The PDK used here is IHP SG13G2 with a modified .lib file: the timing, capacitance and power values were changed, while the .lef, .gds and wire RC files are unchanged. All results below are for the modified .lib, and differ from what the original PDK gives.

<file path="config.mk">
export PLATFORM = ihp-sg13g2
export DESIGN_NAME = uart_baud_ctrl
export DESIGN_NICKNAME = d
export VERILOG_FILES = /design/src/rtl/uart_baud_ctrl.sv
export SDC_FILE = /design/constraint.sdc
export NUM_CORES = 1
export LEC_CHECK = 0
export BUFFER_PORTS_ARGS = -buffer_cell sg13g2_buf_2
export CORE_MARGIN = 25
export CORE_UTILIZATION = 51
export DETAILED_ROUTE_END_ITERATION = 8
export LIB_FILES = /design/modified/sg13g2_stdcell_typ_1p20V_25C.lib
export PLACE_DENSITY = 0.75
export SKIP_LAST_GASP = 1
export SLEW_MARGIN = 25
export SYNTH_ARGS = -nofsm -noshare
export SYNTH_HDL_FRONTEND = slang
export SYNTH_SLANG_ARGS = --single-unit
</file>
<file path="constraint.sdc">
create_clock -name clk -period 3 [get_ports clk]
set_input_delay 0.3 -clock clk [delete_from_list [all_inputs] [get_ports clk]]
set_output_delay 0.3 -clock clk [all_outputs]
set_load 0.03 [all_outputs]
</file>
<file path="src/rtl/uart_baud_ctrl.sv">
// Baud generator controller: owns the prescaler count and the live divisor,
// applying new divisors only on a 1x tick boundary and gating the generator with en.
module uart_baud_ctrl #(
   parameter int unsigned           DIV_W       = 16,
   parameter logic [DIV_W-1:0]      DEFAULT_DIV = 16'd27,
   parameter logic [DIV_W-1:0]      MIN_DIV     = 16'd2
) (
   input  logic             clk,
   input  logic             rst,
   input  logic             en,
   input  logic             cfg_valid,
   input  logic [DIV_W-1:0] cfg_div,
   output logic             cfg_ready,
   output logic             cfg_done,
   output logic             cfg_err,
   input  logic             rst_c,
   input  logic             tick_1x,
   output logic [DIV_W-1:0] count,
   output logic [DIV_W-1:0] baud_div,
   output logic             gen_rst_n,
   output logic             busy
);

   typedef enum logic [1:0] {
      IDLE = 2'd0,
      RUN  = 2'd1,
      PEND = 2'd2
   } state_t;

   localparam logic [DIV_W-1:0] ONE = {{(DIV_W-1){1'b0}}, 1'b1};

   state_t           state_q, state_d;
   logic [DIV_W-1:0] count_q, count_d;
   logic [DIV_W-1:0] baud_div_q, baud_div_d;
   logic [DIV_W-1:0] pend_div_q, pend_div_d;
   logic             cfg_done_q, cfg_done_d;
   logic             cfg_err_q, cfg_err_d;

   logic             xfer;
   logic             div_legal;
   logic [DIV_W-1:0] div_m1;
   logic [DIV_W-1:0] count_run;

   assign cfg_ready = (state_q != PEND);
   assign busy      = (state_q == PEND);
   assign gen_rst_n = (state_q != IDLE);
   assign count     = count_q;
   assign baud_div  = baud_div_q;
   assign cfg_done  = cfg_done_q;
   assign cfg_err   = cfg_err_q;

   assign xfer      = cfg_valid & cfg_ready;
   assign div_legal = (cfg_div >= MIN_DIV);
   // baud_div never drops below MIN_DIV, so this cannot underflow.
   assign div_m1    = baud_div_q - ONE;
   assign count_run = (rst_c || (count_q >= div_m1)) ? '0 : (count_q + ONE);

   always_comb begin
      state_d    = state_q;
      count_d    = count_q;
      baud_div_d = baud_div_q;
      pend_div_d = pend_div_q;
      cfg_done_d = 1'b0;
      cfg_err_d  = xfer & ~div_legal;

      case (state_q)
         IDLE: begin
            count_d = '0;
            if (xfer && div_legal) begin
               baud_div_d = cfg_div;
               cfg_done_d = 1'b1;
            end
            if (en) begin
               state_d = RUN;
            end
         end
         RUN: begin
            if (!en) begin
               state_d = IDLE;
               count_d = '0;
               if (xfer && div_legal) begin
                  baud_div_d = cfg_div;
                  cfg_done_d = 1'b1;
               end
            end else begin
               count_d = count_run;
               if (xfer && div_legal) begin
                  pend_div_d = cfg_div;
                  state_d    = PEND;
               end
            end
         end
         PEND: begin
            // Disable flushes the pending divisor immediately rather than losing it.
            if (!en) begin
               baud_div_d = pend_div_q;
               cfg_done_d = 1'b1;
               count_d    = '0;
               state_d    = IDLE;
            end else if (tick_1x) begin
               baud_div_d = pend_div_q;
               cfg_done_d = 1'b1;
               count_d    = '0;
               state_d    = RUN;
            end else begin
               count_d = count_run;
            end
         end
         default: begin
            state_d = IDLE;
            count_d = '0;
         end
      endcase
   end

   always_ff @(posedge clk or posedge rst) begin
      if (rst) begin
         state_q    <= IDLE;
         count_q    <= '0;
         baud_div_q <= DEFAULT_DIV;
         pend_div_q <= DEFAULT_DIV;
         cfg_done_q <= 1'b0;
         cfg_err_q  <= 1'b0;
      end else begin
         state_q    <= state_d;
         count_q    <= count_d;
         baud_div_q <= baud_div_d;
         pend_div_q <= pend_div_d;
         cfg_done_q <= cfg_done_d;
         cfg_err_q  <= cfg_err_d;
      end
   end

endmodule
</file>
<file path="ihp-sg13g2_excerpts/config.mk">
# From ihp-sg13g2/config.mk (excerpt)
# The design's config.mk overrides what is set with ?=.
export DONT_USE_CELLS += \
sg13g2_lgcp_1 \
sg13g2_sighold \
sg13g2_slgcp_1 \
sg13g2_dfrbp_2
export MIN_ROUTING_LAYER    ?= Metal2
export MAX_ROUTING_LAYER    ?= Metal5
</file>
<file path="ihp-sg13g2_excerpts/tech.lef">
# From ihp-sg13g2/lef/sg13g2_tech.lef (excerpt)
LAYER Metal1
  TYPE ROUTING ;
  DIRECTION HORIZONTAL ;
  PITCH 0.42 ;
  WIDTH 0.16 ;
END Metal1
LAYER Metal2
  TYPE ROUTING ;
  DIRECTION VERTICAL ;
  PITCH 0.48 ;
  WIDTH 0.20 ;
END Metal2
LAYER Metal3
  TYPE ROUTING ;
  DIRECTION HORIZONTAL ;
  PITCH 0.42 ;
  WIDTH 0.20 ;
END Metal3
LAYER Metal4
  TYPE ROUTING ;
  DIRECTION VERTICAL ;
  PITCH 0.48 ;
  WIDTH 0.20 ;
END Metal4
LAYER Metal5
  TYPE ROUTING ;
  DIRECTION HORIZONTAL ;
  PITCH 0.42 ;
  WIDTH 0.20 ;
END Metal5
# From ihp-sg13g2/lef/sg13g2_stdcell.lef (excerpt)
SITE CoreSite
  CLASS CORE ;
  SIZE 0.48 BY 3.78 ;
END CoreSite
</file>
<file path="ihp-sg13g2_excerpts/setRC.tcl">
# From ihp-sg13g2/setRC.tcl (excerpt)
# kohm/um and pF/um, for estimates until the routed wires are extracted.
set_layer_rc -layer Metal2 -resistance 2.53519E-03 -capacitance 1.69121E-04
set_layer_rc -layer Metal3 -resistance 1.54329E-03 -capacitance 1.82832E-04
set_layer_rc -layer Metal4 -resistance 6.31424E-04 -capacitance 1.66454E-04
set_layer_rc -layer Metal5 -resistance 6.84051E-04 -capacitance 8.57431E-05
set_wire_rc -signal -resistance 2.07259E-03 -capacitance 1.73072E-04
set_wire_rc -clock -resistance 2.48603E-03 -capacitance 1.44812E-04
</file>
<file path="ihp-sg13g2_excerpts/modified/cells.lib">
/* Modified .lib (not the original IHP SG13G2 values) */
/* An excerpt, not the whole library; the values are the modified ones that the flow read. Cells:
   for some kinds of gate, the type with the most instances after synthesis of run 1. It also covers
   part of the worst setup path after synthesis of run 1. Delay tables are given for some arcs of
   that path, cut to the rows and columns near its slews and loads. Where several tables fit an
   arc's edges, the slowest sets its delay; tables that set no delay on this path are left out. The
   other tables are samples, cut to their first index points. Other cells, attributes and tables are
   omitted. */
/* /design/modified/sg13g2_stdcell_typ_1p20V_25C.lib (modified) */
library (sg13g2_stdcell_typ_1p20V_25C) {
  delay_model : table_lookup;
  capacitive_load_unit (1,pf);
  leakage_power_unit : "1pW";
  time_unit : "1ns";
  voltage_unit : "1V";
  input_threshold_pct_fall : 50;
  input_threshold_pct_rise : 50;
  nom_voltage : 1.2;
  output_threshold_pct_fall : 50;
  output_threshold_pct_rise : 50;
  slew_lower_threshold_pct_fall : 20;
  slew_lower_threshold_pct_rise : 20;
  slew_upper_threshold_pct_fall : 80;
  slew_upper_threshold_pct_rise : 80;
  power_lut_template (POWER_7x7ds1) {
    variable_1 : input_transition_time;
    variable_2 : total_output_net_capacitance;
  }
  lu_table_template (TIMING_DELAY_7x7ds1) {
    variable_1 : input_net_transition;
    variable_2 : total_output_net_capacitance;
  }
  power_lut_template (passive_POWER_7x1ds1) {
    variable_1 : input_transition_time;
  }
  cell (sg13g2_a21oi_1) {
    area : 9.072;
    cell_leakage_power : 154.544;
    pin (Y) {
      direction : "output";
      function : "!((A1*A2)+B1)";
      max_capacitance : 0.3;
    }
    pin (A1) {
      direction : "input";
      capacitance : 0.00355643;
      rise_capacitance : 0.00352339;
      fall_capacitance : 0.00358947;
    }
    pin (A2) {
      direction : "input";
      capacitance : 0.0035984;
      rise_capacitance : 0.00365307;
      fall_capacitance : 0.00354373;
    }
    pin (B1) {
      direction : "input";
      capacitance : 0.00339638;
      rise_capacitance : 0.00347958;
      fall_capacitance : 0.00331319;
    }
  }
  cell (sg13g2_a221oi_1) {
    area : 14.5152;
    pin (Y) {
      direction : "output";
      function : "!((A1*A2)+(B1*B2)+C1)";
      max_capacitance : 0.3;
      timing () {
        related_pin : "A1";
        timing_sense : negative_unate;
        timing_type : combinational;
        when : "(A2 * !B1 * !B2 * !C1)";
        cell_fall (TIMING_DELAY_7x7ds1) {
          index_1 ("0.0186, 0.0966");
          index_2 ("0.001, 0.0234");
          values ( \
            "0.0302736, 0.0893266", \
            "0.0515841, 0.114179" \
          );
        }
      }
    }
    pin (A1) {
      direction : "input";
      capacitance : 0.00350053;
      rise_capacitance : 0.00347067;
      fall_capacitance : 0.00353038;
    }
    pin (A2) {
      direction : "input";
      capacitance : 0.00354291;
      rise_capacitance : 0.0035999;
      fall_capacitance : 0.00348594;
    }
    pin (B1) {
      direction : "input";
      capacitance : 0.00345095;
      rise_capacitance : 0.00344113;
      fall_capacitance : 0.00346076;
    }
    pin (B2) {
      direction : "input";
      capacitance : 0.0035643;
      rise_capacitance : 0.00364059;
      fall_capacitance : 0.00348801;
    }
    pin (C1) {
      direction : "input";
      capacitance : 0.00336996;
      rise_capacitance : 0.00346138;
      fall_capacitance : 0.00327855;
    }
  }
  cell (sg13g2_and2_1) {
    area : 9.072;
    pin (X) {
      direction : "output";
      function : "(A*B)";
      max_capacitance : 0.3;
      timing () {
        related_pin : "B";
        timing_sense : positive_unate;
        timing_type : combinational;
        cell_fall (TIMING_DELAY_7x7ds1) {
          index_1 ("0.0186, 0.0966, 0.174");
          index_2 ("0.001, 0.0234, 0.039");
          values ( \
            "0.0509992, 0.0979109, 0.127005", \
            "0.0808137, 0.128664, 0.157878", \
            "0.100315, 0.149285, 0.178598" \
          );
        }
      }
    }
    pin (A) {
      direction : "input";
      capacitance : 0.00221203;
      rise_capacitance : 0.0022136;
      fall_capacitance : 0.00221044;
    }
    pin (B) {
      direction : "input";
      capacitance : 0.00220642;
      rise_capacitance : 0.00225286;
      fall_capacitance : 0.00215998;
    }
  }
  cell (sg13g2_and3_1) {
    area : 12.7008;
    cell_leakage_power : 192.127;
    pin (X) {
      direction : "output";
      function : "(A*B*C)";
      max_capacitance : 0.3;
    }
    pin (A) {
      direction : "input";
      capacitance : 0.00220608;
      rise_capacitance : 0.00219988;
      fall_capacitance : 0.00221226;
    }
    pin (B) {
      direction : "input";
      capacitance : 0.00218754;
      rise_capacitance : 0.00222418;
      fall_capacitance : 0.00215089;
    }
    pin (C) {
      direction : "input";
      capacitance : 0.00219456;
      rise_capacitance : 0.00224165;
      fall_capacitance : 0.00214746;
    }
  }
  cell (sg13g2_buf_1) {
    area : 7.2576;
    cell_leakage_power : 197.467;
    pin (X) {
      direction : "output";
      function : "A";
      max_capacitance : 0.3;
    }
    pin (A) {
      direction : "input";
      capacitance : 0.00282924;
      rise_capacitance : 0.00286591;
      fall_capacitance : 0.00279256;
    }
  }
  cell (sg13g2_buf_2) {
    area : 9.072;
    pin (X) {
      direction : "output";
      function : "A";
      max_capacitance : 0.6;
      timing () {
        related_pin : "A";
        timing_sense : positive_unate;
        timing_type : combinational;
        cell_rise (TIMING_DELAY_7x7ds1) {
          index_1 ("0.0966, 0.174");
          index_2 ("0.001, 0.0468, 0.078");
          values ( \
            "0.0532998, 0.0938921, 0.118811", \
            "0.0671078, 0.108545, 0.133501" \
          );
        }
      }
    }
    pin (A) {
      direction : "input";
      capacitance : 0.00327407;
      rise_capacitance : 0.00332875;
      fall_capacitance : 0.0032194;
    }
  }
  cell (sg13g2_dfrbpq_1) {
    area : 48.9888;
    cell_leakage_power : 985.296;
    pin (Q) {
      direction : "output";
      function : "IQ";
      max_capacitance : 0.3;
      timing () {
        related_pin : "CLK";
        timing_sense : non_unate;
        timing_type : rising_edge;
        cell_fall (TIMING_DELAY_7x7ds1) {
          index_1 ("0.0186, 0.0966");
          index_2 ("0.039, 0.0648, 0.108");
          values ( \
            "0.175486, 0.216618, 0.285446", \
            "0.202754, 0.243865, 0.312584" \
          );
        }
      }
    }
    pin (CLK) {
      direction : "input";
      capacitance : 0.00368367;
      rise_capacitance : 0.00394924;
      fall_capacitance : 0.00337385;
      internal_power () {
        rise_power (passive_POWER_7x1ds1) {
          index_1 ("0.0186, 0.0966");
          values ( \
            "0.0123724, 0.0119398" \
          );
        }
      }
    }
    pin (D) {
      direction : "input";
      capacitance : 0.00188809;
      rise_capacitance : 0.00187467;
      fall_capacitance : 0.00190153;
    }
    pin (RESET_B) {
      direction : "input";
      capacitance : 0.00676526;
      rise_capacitance : 0.00677846;
      fall_capacitance : 0.00675425;
    }
    ff (IQ,IQN) {
      clear : "RESET_B'";
      clocked_on : "CLK";
      next_state : "D";
    }
  }
  cell (sg13g2_inv_1) {
    area : 5.4432;
    cell_leakage_power : 120.966;
    pin (Y) {
      direction : "output";
      function : "!(A)";
      max_capacitance : 0.3;
      timing () {
        related_pin : "A";
        timing_sense : negative_unate;
        timing_type : combinational;
        cell_rise (TIMING_DELAY_7x7ds1) {
          index_1 ("0.0186, 0.0966, 0.174");
          index_2 ("0.001, 0.0234");
          values ( \
            "0.0117219, 0.0483912", \
            "0.022705, 0.072606", \
            "0.0281918, 0.0917871" \
          );
        }
      }
    }
    pin (A) {
      direction : "input";
      capacitance : 0.00361299;
      rise_capacitance : 0.00367819;
      fall_capacitance : 0.00354779;
    }
  }
  cell (sg13g2_mux2_1) {
    area : 18.144;
    cell_leakage_power : 298.07;
    pin (X) {
      direction : "output";
      function : "(!S*A0)+(S*A1)";
      max_capacitance : 0.3;
      timing () {
        related_pin : "A0";
        timing_sense : positive_unate;
        timing_type : combinational;
        cell_rise (TIMING_DELAY_7x7ds1) {
          index_1 ("0.0186, 0.0966");
          index_2 ("0.001, 0.0234");
          values ( \
            "0.0505456, 0.0957274", \
            "0.0732667, 0.118661" \
          );
        }
      }
      internal_power () {
        related_pin : "S";
        rise_power (POWER_7x7ds1) {
          index_1 ("0.0186, 0.0966, 0.174");
          index_2 ("0.001, 0.0234, 0.039");
          values ( \
            "0.00635374, 0.00662016, 0.00663941", \
            "0.0062898, 0.00654271, 0.00658359", \
            "0.00626796, 0.00647131, 0.00651443" \
          );
        }
      }
    }
    pin (A0) {
      direction : "input";
      capacitance : 0.00244688;
      rise_capacitance : 0.00248425;
      fall_capacitance : 0.00240951;
    }
    pin (A1) {
      direction : "input";
      capacitance : 0.00253846;
      rise_capacitance : 0.00257567;
      fall_capacitance : 0.00250124;
    }
    pin (S) {
      direction : "input";
      capacitance : 0.00444427;
      rise_capacitance : 0.004485;
      fall_capacitance : 0.00440355;
    }
  }
  cell (sg13g2_nand2_1) {
    area : 7.2576;
    cell_leakage_power : 108.869;
    pin (Y) {
      direction : "output";
      function : "!(A*B)";
      max_capacitance : 0.3;
      timing () {
        related_pin : "A";
        timing_sense : negative_unate;
        timing_type : combinational;
        cell_rise (TIMING_DELAY_7x7ds1) {
          index_1 ("0.0186, 0.0966, 0.174");
          index_2 ("0.001, 0.0234, 0.039");
          values ( \
            "0.0122677, 0.0469046, 0.0702518", \
            "0.023601, 0.069937, 0.0941171", \
            "0.0292568, 0.0881863, 0.115254" \
          );
        }
      }
    }
    pin (A) {
      direction : "input";
      capacitance : 0.00369399;
      rise_capacitance : 0.00374738;
      fall_capacitance : 0.0036406;
    }
    pin (B) {
      direction : "input";
      capacitance : 0.00381199;
      rise_capacitance : 0.00396292;
      fall_capacitance : 0.00366106;
    }
  }
  cell (sg13g2_nor2_1) {
    area : 7.2576;
    cell_leakage_power : 131.019;
    pin (Y) {
      direction : "output";
      function : "!(A+B)";
      max_capacitance : 0.3;
    }
    pin (A) {
      direction : "input";
      capacitance : 0.00374004;
      rise_capacitance : 0.00370498;
      fall_capacitance : 0.00377509;
    }
    pin (B) {
      direction : "input";
      capacitance : 0.00359044;
      rise_capacitance : 0.00368111;
      fall_capacitance : 0.00349977;
    }
  }
  cell (sg13g2_nor4_2) {
    area : 21.7728;
    pin (Y) {
      direction : "output";
      function : "!(A+B+C+D)";
      max_capacitance : 0.6;
      timing () {
        related_pin : "D";
        timing_sense : negative_unate;
        timing_type : combinational;
        cell_rise (TIMING_DELAY_7x7ds1) {
          index_1 ("0.0186, 0.0966");
          index_2 ("0.001, 0.0468");
          values ( \
            "0.0392275, 0.214146", \
            "0.0545184, 0.230285" \
          );
        }
      }
    }
    pin (A) {
      direction : "input";
      capacitance : 0.00708342;
      rise_capacitance : 0.00700159;
      fall_capacitance : 0.00716524;
    }
    pin (B) {
      direction : "input";
      capacitance : 0.00703211;
      rise_capacitance : 0.00701077;
      fall_capacitance : 0.00705344;
    }
    pin (C) {
      direction : "input";
      capacitance : 0.00697663;
      rise_capacitance : 0.00701118;
      fall_capacitance : 0.00694208;
    }
    pin (D) {
      direction : "input";
      capacitance : 0.00680678;
      rise_capacitance : 0.00703398;
      fall_capacitance : 0.00657959;
    }
  }
  cell (sg13g2_o21ai_1) {
    area : 9.072;
    cell_leakage_power : 246.948;
    pin (Y) {
      direction : "output";
      function : "!((A1+A2)*B1)";
      max_capacitance : 0.3;
      timing () {
        related_pin : "A1";
        timing_sense : negative_unate;
        timing_type : combinational;
        cell_rise (TIMING_DELAY_7x7ds1) {
          index_1 ("0.0186, 0.0966");
          index_2 ("0.001, 0.0234, 0.039");
          values ( \
            "0.0441154, 0.147594, 0.218449", \
            "0.0629299, 0.168981, 0.240024" \
          );
        }
      }
    }
    pin (A1) {
      direction : "input";
      capacitance : 0.00333783;
      rise_capacitance : 0.00342954;
      fall_capacitance : 0.00324613;
    }
    pin (A2) {
      direction : "input";
      capacitance : 0.00330719;
      rise_capacitance : 0.00349226;
      fall_capacitance : 0.00312212;
    }
    pin (B1) {
      direction : "input";
      capacitance : 0.00317753;
      rise_capacitance : 0.00326662;
      fall_capacitance : 0.00308844;
    }
  }
  cell (sg13g2_or2_1) {
    area : 9.072;
    cell_leakage_power : 189.577;
    pin (X) {
      direction : "output";
      function : "(A+B)";
      max_capacitance : 0.3;
    }
    pin (A) {
      direction : "input";
      capacitance : 0.00219719;
      rise_capacitance : 0.00218878;
      fall_capacitance : 0.00220559;
    }
    pin (B) {
      direction : "input";
      capacitance : 0.00204444;
      rise_capacitance : 0.00209057;
      fall_capacitance : 0.00199829;
    }
  }
  cell (sg13g2_or4_1) {
    area : 14.5152;
    pin (X) {
      direction : "output";
      function : "(A+B+C+D)";
      max_capacitance : 0.3;
      timing () {
        related_pin : "A";
        timing_sense : positive_unate;
        timing_type : combinational;
        cell_fall (TIMING_DELAY_7x7ds1) {
          index_1 ("0.0966, 0.174, 0.3294");
          index_2 ("0.001, 0.0234");
          values ( \
            "0.180634, 0.254538", \
            "0.196689, 0.271125", \
            "0.22064, 0.296906" \
          );
        }
      }
    }
    pin (A) {
      direction : "input";
      capacitance : 0.00230319;
      rise_capacitance : 0.00231491;
      fall_capacitance : 0.00229147;
    }
    pin (B) {
      direction : "input";
      capacitance : 0.00222246;
      rise_capacitance : 0.0022537;
      fall_capacitance : 0.00219123;
    }
    pin (C) {
      direction : "input";
      capacitance : 0.00219331;
      rise_capacitance : 0.00223868;
      fall_capacitance : 0.00214794;
    }
    pin (D) {
      direction : "input";
      capacitance : 0.00212024;
      rise_capacitance : 0.00221305;
      fall_capacitance : 0.00202743;
    }
  }
  cell (sg13g2_xnor2_1) {
    area : 14.5152;
    cell_leakage_power : 368.11;
    pin (Y) {
      direction : "output";
      function : "!(A^B)";
      max_capacitance : 0.3;
      timing () {
        related_pin : "A";
        timing_sense : non_unate;
        timing_type : combinational;
        cell_rise (TIMING_DELAY_7x7ds1) {
          index_1 ("0.0186, 0.0966");
          index_2 ("0.001, 0.0234");
          values ( \
            "0.0315497, 0.108121", \
            "0.0475239, 0.126778" \
          );
        }
      }
      internal_power () {
        related_pin : "B";
        rise_power (POWER_7x7ds1) {
          index_1 ("0.0186, 0.0966, 0.174");
          index_2 ("0.001, 0.0234, 0.039");
          values ( \
            "0.00652282, 0.00649571, 0.00634773", \
            "0.00624633, 0.0063756, 0.00634418", \
            "0.0062509, 0.00638703, 0.00634194" \
          );
        }
      }
    }
    pin (A) {
      direction : "input";
      capacitance : 0.00562179;
      rise_capacitance : 0.00565498;
      fall_capacitance : 0.0055886;
    }
    pin (B) {
      direction : "input";
      capacitance : 0.00508831;
      rise_capacitance : 0.00510961;
      fall_capacitance : 0.00506701;
    }
  }
}
</file>
# results with the modified .lib
## After elaboration in Yosys (flattened, before gate mapping)

Cells that the tools add are included.

| storage, ports and cells | value |
|---|---|
| register bits | 52 |
| input port bits | 22 |
| output and inout bits | 37 |

| cells by class | value |
|---|---|
| add/subtract/negate cells | 2 |
| magnitude comparators | 2 |
| equality and inequality tests | 7 |
| multiplexer cells | 21 |
| bitwise logic cells | 3 |
| reductions and logical operators | 8 |

Operators by type and width:

| kind | number |
|---|---|
| $mux 16 | 8 |
| $pmux 16 s3 | 1 |
| $pmux 16 s2 | 1 |
| $add 16x1->16 const B | 1 |
| $ge 16x16->1 | 1 |
| $ge 16x2->1 const B | 1 |
| $sub 16x1->16 const B | 1 |
| $mux 2 | 5 |
| $reduce_and 3->1 | 3 |
| $ne 2x2->1 const B | 3 |
| $ne 3x3->1 const B | 2 |
| $pmux 2 s3 | 1 |
| $mux 1 | 4 |
| $pmux 1 s3 | 1 |
| $reduce_bool 3->1 | 1 |
| $and 1x1->1 | 2 |
| $eq 2x1->1 const B | 1 |
| $eq 2x2->1 const B | 1 |
| $logic_not 2->1 | 1 |
| $reduce_bool 2->1 | 1 |
| $logic_and 1x1->1 | 1 |
| $logic_or 1x1->1 | 1 |
| $not 1->1 | 1 |

## Longest topological paths before layout

Gate-level depths: netlist of run 1.

| logic depth | value |
|---|---|
| word-level depth | 7 |
| mapped depth | 10 |
| depth with buffers taken out | 7 |

## Least setup slack after synthesis of run 1

Ideal clock, no wire load.

| timing path | value |
|---|---|
| kind | register -> register |
| from | register baud_div_q[8], in the netlist baud_div[8] |
| to | register count_q[10], in the netlist count[10] |
| arrival | 1.052 ns |
| data required time | 2.916 ns |
| setup slack | 1.863 ns |
| cell stages (with the launch flop) | 9 |
| path buffers | 1 |
| period minus slack after synthesis | 1.137 ns |
| cells stage by stage | dfrbpq_1 > or4_1 > nor4_2 > and2_2 > a221oi_1 > and2_1 > a221oi_1 > buf_2 > and3_1 |

| between the ends | value |
|---|---|
| longest elaborated chain between the ends | 7 |
| elaborated cells on any way between the ends | 8 |
| those cells by class | add/sub: 1; order compare: 1; mux: 5; reduce/logical: 1 |

Ends and longest elaborated chain:

| item | line | source |
|---|---|---|
| from (decl) | 34 | `logic [DIV_W-1:0] baud_div_q, baud_div_d;` |
| from (signal assigned) | 127 | `baud_div_q <= baud_div_d;` |
| $sub 16x1->16 * | 55 | `assign div_m1 = baud_div_q - ONE;` |
| $ge 16x16->1 * | 56 | `assign count_run = (rst_c \|\| (count_q >= div_m1)) ? '0 : (count_q + ONE);` |
| $logic_or 1x1->1 * | 56 |  |
| $mux 16 * | 56 |  |
| $mux 16 | 100 | `end else if (tick_1x) begin` |
| $mux 16 | 95 | `if (!en) begin` |
| $pmux 16 s2 * | 66 | `case (state_q)` |
| net count_d[10] | 33 | `logic [DIV_W-1:0] count_q, count_d;` |
| to (signal assigned) | 126 | `count_q <= count_d;` |
| to (decl) | 33 |  |

Mark *: on every way through the listed nets, which the timed path passes. The rest lies on a longest branch.
A chain may end at the register's enable or synchronous reset.

## Final worst setup path of run 1

| timing path | value |
|---|---|
| from | register baud_div_q[1], in the netlist baud_div[1] |
| to | register count_q[6], in the netlist count[6] |

The elaborated chain is that of the path after synthesis.

## Cells and area after synthesis of run 1, for the excerpt's cell types

Instances and area:

| library cell | number | area of all instances (um2) |
|---|---|---|
| dfrbpq_1 | 52 | 2547.4 |
| mux2_1 | 42 | 762.0 |
| o21ai_1 | 23 | 208.7 |
| nor2_1 | 22 | 159.7 |
| inv_1 | 19 | 103.4 |
| nand2_1 | 18 | 130.6 |
| and3_1 | 17 | 215.9 |
| xnor2_1 | 15 | 217.7 |
| a21oi_1 | 14 | 127.0 |
| buf_1 | 11 | 79.8 |
| a221oi_1 | 9 | 130.6 |
| and2_1 | 8 | 72.6 |
| or2_1 | 5 | 45.4 |
| buf_2 | 3 | 27.2 |
| nor4_2 | 2 | 43.5 |
| or4_1 | 2 | 29.0 |
| types not in the excerpt (16) | 68 | 749.2 |
| all cells | 330 | 5649.9 |

## Slew, load and delay along the worst setup path after synthesis of run 1

Ideal clock, no wire load.

| launch | value |
|---|---|
| kind | register -> register |
| clock arrival at the launching flip-flop | 0.0000 ns |

Arc by arc:

| library cell | pins | transitions | input slew (ns) | output load (pF) | arc delay (ns) | output arrival (ns) |
|---|---|---|---|---|---|---|
| dfrbpq_1 | CLK to Q | rise to fall | 0.0000 | 0.0523 | 0.1901 | 0.1901 |
| or4_1 | A to X | fall to fall | 0.1185 | 0.0066 | 0.2036 | 0.3938 |
| nor4_2 | D to Y | fall to rise | 0.0460 | 0.0170 | 0.1057 | 0.4995 |
| and2_2 | B to X | rise to rise | 0.1276 | 0.0114 | 0.1227 | 0.6222 |
| a221oi_1 | A1 to Y | rise to fall | 0.0365 | 0.0043 | 0.0440 | 0.6662 |
| and2_1 | B to X | fall to fall | 0.0440 | 0.0035 | 0.0660 | 0.7322 |
| a221oi_1 | A1 to Y | fall to rise | 0.0194 | 0.0167 | 0.1462 | 0.8784 |
| buf_2 | A to X | rise to rise | 0.1620 | 0.0222 | 0.0841 | 0.9625 |
| and3_1 | B to X | rise to rise | 0.0346 | 0.0019 | 0.0899 | 1.0524 |

| at the end point | value |
|---|---|
| arrival | 1.0524 ns |
| data required time | 2.9158 ns |
| setup slack | 1.8634 ns |

# results with the modified .lib
==> summary.md, run 1 <==
| Metric | Value |
|---|---|
| Status | complete, no violations |
| Sw power | 0.443 mW |
| Chip Height | 155 um |
| GRT overflow | 0 |
| Hold-critical path endpoint | pend_div_q[1] |
| RSZ-0062 raised after global routing | false |
| Post-Place Cells | 401 |
| Syn Nets | 352 |
| Vias in the first global route | 2575 |
| P per Cell Area | 297 nW/um2 |
| Tmin final | 1.22 ns |
| TNS Setup | 0 ns |
| Worst path max stage delay | 0.18 ns |
| Power Internal | 1.46 mW |
| Area of the multi-input gates | 2890 um2 |
| Vias | 2526 |
| Fillers | 586 |
| # setup viols final | 0 |
| Initial antenna violation count | 0 |
| Postcts setup bufs | 0 |
| Worst R2R Path Depth | 9 |
| WL/cell | 25.8 um |
| Avg Inst Size Synth | 17.1 um2 |
| Die Area | 24100 um2 |
| Clock tree buffer depth | 2 |
| Post-layout util | 60.1% |
| Final Cell Area | 6420 um2 |
| Maximum clock frequency | 818 MHz |
| Combinational power share | 18.2% |
| 1st-iter DRT viols | 173 |
| Pins Over Slew Limit | 0 |
| WL Metal3 | 4.76 mm |
| Crit Reg-Reg Endpoint | count[6] |
| Max Cap Violations | 0 |
| Nets | 434 |
| First-pass GRT wire length | 16.9 mm |
| Top_reg_cell synth | dfrbpq_1 |
| Buffers plus inverters on the worst setup path | 2 |
| Crit-path leading delay family | simple AND/OR/NAND/NOR gates |
| Worst-path maximum fanout | 8 |
| GP Congestion | 0.496 |
| Sink Count | 52 |
| Seq/Total Area, Yosys | 45.1% |
| Setup Skew | 0.00388 ns |
| DP Area | 6270 um2 |
| RR Startpoint | baud_div[1] |
| Max-fanout violation count | 0 |
| R2R Setup Slk | 1.78 ns |
| Lkg Pwr | 408 nW |
| Least-Margin Pin Slew | 0.232 ns |
| Slowest stage cell, crit path | dfrbpq_1 |
| Sw Ratio | 23.2% |
| Setup WS post-layout | 1.78 ns |
| Fraction of layout cells with a size suffix above 1 | 17.9% |
| Share of power burned in the clock network | 15.6% |
| I/O Buffers | 58 |
| Cell Area, Synth | 5650 um2 |
| Count leader, synth | dfrbpq_1 |
| Post-cts gate resize count | 0 |
| Tap cells | 0 |
| Synth-to-Final Area Change | 13.6% |
| Post-DRT Antenna Nets | 0 |
| Worst Hold Class | reg2reg |
| Stages on the worst setup path | 9 |
| Post-Syn Instances | 330 |
| CTS buffer count | 9 |
| Worst EP required | 3.05 ns |
| Crit path DAT | 1.27 ns |
| Hold buffers post-CTS | 0 |
| Yosys top cell by area | dfrbpq_1 |
| Critical Path, Cell by Cell | nand3b_1 > nor4_2 > and2_2 > a221oi_1 > and2_1 > a221oi_1 > buf_1 > buf_1 > and3_1 |
| Final cell count without fillers | 414 |
| Share of the synthesized area in the top cell type | 45.1% |
| Setup crit end kind | flip-flop |
| WL Metal4 | 291 um |
| Total power | 1.91 mW |
| Vias/cell | 6.10 |
| Clock Latency Late Sink | 0.13 ns |
| CTS tree | done |
| Sequential power share | 66.2% |
| Synth top cells by count | dfrbpq_1 (52), mux2_1 (42), o21ai_1 (23) |
| CTS root buf | buf_4 |
| Chip Width | 155 um |
| Hold Fails Final Rpt | 0 |
| Hold Slack | 0.199 ns |
| Reg clk slew, reported paths | 0.03 ns |
| Wl on Metal2 | 5.64 mm |
| Min-Delay Path Depth | 2 |
| Tcrit/Tclk final | 40.8% |
| Critical setup path kind | reg2reg |
| GRT Total Usage | 6.17% |
| # IOs | 59 |
| VDD IR max | 0.00323 V |
| Post-Route WL | 10.7 mm |
| #FFs+latches synth | 52 |
| Hold path start | pend_div_q[1] |
| DP HPWL | 8.73 mm |
| Initial Util | 52.9% |
| Top cells by area, synth | dfrbpq_1 (45%), mux2_1 (13%), xnor2_1 (3.9%) |
| Drt drc | 0 |
| Num rows | 27 |
| Initial DRT Pass Iterations | 4 |
| Dpl ws | 1.78 ns |
| Worst slew margin | 90.7% |
| H-Tree Depth | 3 |
| Crit start category | flip-flop |
| Synth cell types | 32 |
| Synthesis warning total | 1 |
| Largest net degree at the start of global routing | 9 |
| Core ar. | 10700 um2 |
| # diodes | 0 |
| FF/Latch Area | 2550 um2 |
[per-layer routing]
metal	vias to the layer above	part of all wire (%)	track usage [%]
Metal1	1371	-	-
Metal2	1099	53	15.7
Metal3	56	45	9.63
Metal4	0	2.7	0.0380
Metal5	-	0	0
[worst min-delay path, stage by stage, from the launching register on]
cell,delay [ns]
dfrbpq_1,0.13
nand2_1,0.02
o21ai_1,0.03
[cells in the final DEF (no fill, tap or decap), types with 3 or more instances in the layout]
cell,instances
buf_2,58
xnor2_1,15
a21o_1,7
a221oi_1,9
a21oi_1,14
and3_1,17
a22oi_1,4
and2_1,8
nor2_1,22
o21ai_1,23
inv_1,23
or2_1,5
xor2_1,4
dfrbpq_1,52
nand4_1,5
nor3_1,6
buf_1,27
nand2b_1,8
buf_4,9
nor2b_1,8
nor4_1,6
mux2_1,42
nand2_1,18
nand3b_1,3
nand3_1,9
[sequential cells by signal, indices dropped and copies added, names as in the netlist]
signal / flops
baud_div: 16
count: 16
pend_div_q: 16
state_q: 2
cfg_done: 1
cfg_err: 1
[logic make-up (layout without fill, tap and decap cells)]
logic type      after synthesis  count (layout)  synth area share [%]
simple gates                125             125                  21.5
xor+xnor                     19              19                  4.88
mux                          44              44                  14.2
buf+inv                      33             117                  3.73
compound gates               57              57                  10.6
flops                        52              52                  45.1
[worst max-delay path by stage]
| stage | startpoint | end | slack (ns) |
|---|---|---|---|
| floorplan | baud_div[8] | count[10] | 1.86 |
| global placement | baud_div[1] | count[0] | 1.82 |
| detailed placement | baud_div[1] | count[4] | 1.78 |
| CTS | baud_div[1] | count[6] | 1.77 |
| global route | baud_div[1] | count[6] | 1.68 |
| finish | baud_div[1] | count[6] | 1.78 |
[power groups by stage]
stage / logic (mW) / clock network, mW / registers (mW)
finish: 0.348 / 0.297 / 1.26
global route: 0.381 / 0.331 / 1.27
CTS: 0.351 / 0.304 / 1.26
detailed placement: 0.350 / 0 / 1.27
global placement: 0.344 / 0 / 1.26
floorplan: 0.205 / 0 / 1.30
[layout make-up]
type,instances,area share [%]
multi-input combinational,245,45.1
sequential,52,39.7
timing repair buffer,85,11.3
clock buffer,9,2.04
inverter,19,1.61
clock inverter,4,0.339
Note: power is estimated with default switching activity, not from simulation.
==> run 2: changes to the inputs <==
==> constraint.sdc (replaced) <==
create_clock -name clk -period 1.3 [get_ports clk]
set_input_delay 0.13 -clock clk [delete_from_list [all_inputs] [get_ports clk]]
set_output_delay 0.13 -clock clk [all_outputs]
set_load 0.03 [all_outputs]
# results with the modified .lib
==> summary.md, run 2 (synthesized netlist as in run 1, its figures left out) <==
| Metric | Value |
|---|---|
| Status | complete, no violations |
| Setup Skew | 0.00528 ns (+0.00141 ns) |
| Post-DRT Antenna Nets | 0 (unchanged) |
| RSZ-0062 raised after global routing | false |
| Chip Height | 155 um (unchanged) |
| Setup crit end kind | flip-flop |
| GRT overflow | 0 (unchanged) |
| WL Metal3 | 4.85 mm (+1.7%) |
| H-Tree Depth | 3 (unchanged) |
| Crit start category | flip-flop |
| Initial DRT Pass Iterations | 4 (unchanged) |
| Vias in the first global route | 2619 (+1.7%) |
| 1st-iter DRT viols | 196 (+13%) |
| Vias | 2568 (+1.7%) |
| Reg clk slew, reported paths | 0.03 ns (about the same) |
| Sink Count | 52 (unchanged) |
| Wl on Metal2 | 5.59 mm (-0.78%) |
| I/O Buffers | 58 (unchanged) |
| Lkg Pwr | 402 nW (-1.6%) |
| CTS tree | done |
| Crit path DAT | 1.21 ns (-0.06 ns) |
| Nets | 440 (+1.4%) |
| DP Area | 6300 um2 (+0.58%) |
| WL Metal4 | 226 um (-22%) |
| Slowest stage cell, crit path | or4_1 |
| Tap cells | 0 (unchanged) |
| Die Area | 24100 um2 (unchanged) |
| Max Cap Violations | 0 (unchanged) |
| CTS root buf | buf_4 |
| Fraction of layout cells with a size suffix above 1 | 17.9% (about the same) |
| Hold Fails Final Rpt | 0 (unchanged) |
| Total power | 4.41 mW (+130%) |
| Chip Width | 155 um (unchanged) |
| Critical Path, Cell by Cell | or4_1 > nor4_1 > mux2_1 > a221oi_1 > and3_1 > a221oi_1 > buf_1 > buf_1 > and3_1 |
| Tmin final | 1.16 ns (-0.0588 ns) |
| Max-fanout violation count | 0 (unchanged) |
| DP HPWL | 8.64 mm (-1.1%) |
| Final Cell Area | 6470 um2 (+0.79%) |
| Least-Margin Pin Slew | 0.279 ns (+0.0468 ns) |
| Most common cell after layout, fill and taps aside | buf_2 |
| Most frequent cells in the layout | buf_2 (58), dfrbpq_1 (52), mux2_1 (42) |
| Drt drc | 0 (unchanged) |
| Worst EP required | 1.35 ns (-1.70 ns) |
| Worst-path maximum fanout | 8 (unchanged) |
| CTS buffer count | 9 (unchanged) |
| Hold buffers post-CTS | 0 (unchanged) |
| # diodes | 0 (unchanged) |
| Worst slew margin | 88.9% (-1.9 points) |
| GP Congestion | 0.498 (+0.34%) |
| Core ar. | 10700 um2 (unchanged) |
| Final cell count without fillers | 420 (+1.4%) |
| Post-Route WL | 10.7 mm (-0.27%) |
| TNS Setup | 0 ns (unchanged) |
| Maximum clock frequency | 859 MHz (+5.1%) |
| Pins Over Slew Limit | 0 (unchanged) |
| Post-layout util | 60.6% (+0.48 points) |
| First-pass GRT wire length | 16.8 mm (-0.72%) |
| Initial Util | 52.9% (unchanged) |
| # setup viols final | 0 (unchanged) |
| # IOs | 59 (unchanged) |
| VDD IR max | 0.00627 V (+94%) |
| Clock Latency Late Sink | 0.14 ns (about the same) |
| WL/cell | 25.4 um (-1.7%) |
| P per Cell Area | 681 nW/um2 (+130%) |
| Worst path max stage delay | 0.20 ns (+0.02 ns) |
| Critical setup path kind | reg2reg |
| Initial antenna violation count | 0 (unchanged) |
| Largest net degree at the start of global routing | 9 (unchanged) |
| Vias/cell | 6.11 (+0.21%) |
| Clock tree buffer depth | 2 (unchanged) |
| Post-Place Cells | 406 (+1.2%) |
| Synth-to-Final Area Change | 14.5% |
| GRT Total Usage | 6.18% (+0.0083 points) |
| Tcrit/Tclk final | 89.5% (+49 points) |
| Worst Hold Class | in2reg |
| Num rows | 27 (unchanged) |
run 2: changes by cell type in the layout (fill, tap and decap cells not counted):
cell	delta
buf_1	+5
buf_4	+1
run 2: timing repair:
| action | in CTS | in global routing |
|---|---|---|
| setup buffers | 0 | 1 |
| endpoints found under the hold margin | 0 | 0 |
| resized for setup | 0 | 0 |
| setup endpoints to repair | 0 | 8 |
run 2: where the power goes:
part           internal, mW  switching (mW)  total, mW
logic                 0.345           0.469      0.814
registers              2.77           0.137       2.91
clock network         0.267           0.416      0.683
total                  3.38            1.02       4.41
run 2: critical path, delay by kind of cell, from the launching register on:
family	cells	cell delay [ns]
mux	1	0.11
compound gates	2	0.16
simple gates	4	0.47
flops	1	0.17
buf+inv	2	0.17
run 2: area by class of cell:
cell class / instances / area (um2)
Sequential cell: 52 / 2550
Inverter: 19 / 103
Clock buffer: 9 / 131
Fill cell: 593 / 4210
Multi-Input combinational cell: 245 / 2890
Clock inverter: 4 / 21.8
Timing Repair Buffer: 91 / 773
run 2: path summary, 6_finish.rpt:
kind / start / endpoint / slack [ns] / depth (start not counted)
worst max-delay path: baud_div[7] / count[2] / 0.14 / 9
worst min-delay path: cfg_div[0] / pend_div_q[0] / 0.09 / 2
worst max register to register: baud_div[7] / count[2] / 0.14 / 9
worst min register to register: pend_div_q[0] / pend_div_q[0] / 0.20 / 2
max in group asynchronous: rst / count[15] / 0.76 / 4
min in group asynchronous: rst / baud_div[7] / 0.21 / 2
run 2: metal layers:
layer | up-vias | global-route usage, % | part of all wire [%]
Metal1 | 1394 | - | -
Metal2 | 1128 | 15.7 | 52
Metal3 | 46 | 9.68 | 45
Metal4 | 0 | 0 | 2.1
Metal5 | - | 0 | 0
run 2: stage by stage:
| stage | setup slack (ns) | hold slack [ns] |
|---|---|---|
| after global routing | 0.00680 | 0.0740 |
| after CTS | 0.101 | 0.0796 |
| final | 0.136 | 0.0886 |
| after floorplan | 0.163 | 0.181 |
| after detailed placement | 0.114 | 0.195 |
| after global placement | 0.165 | 0.186 |
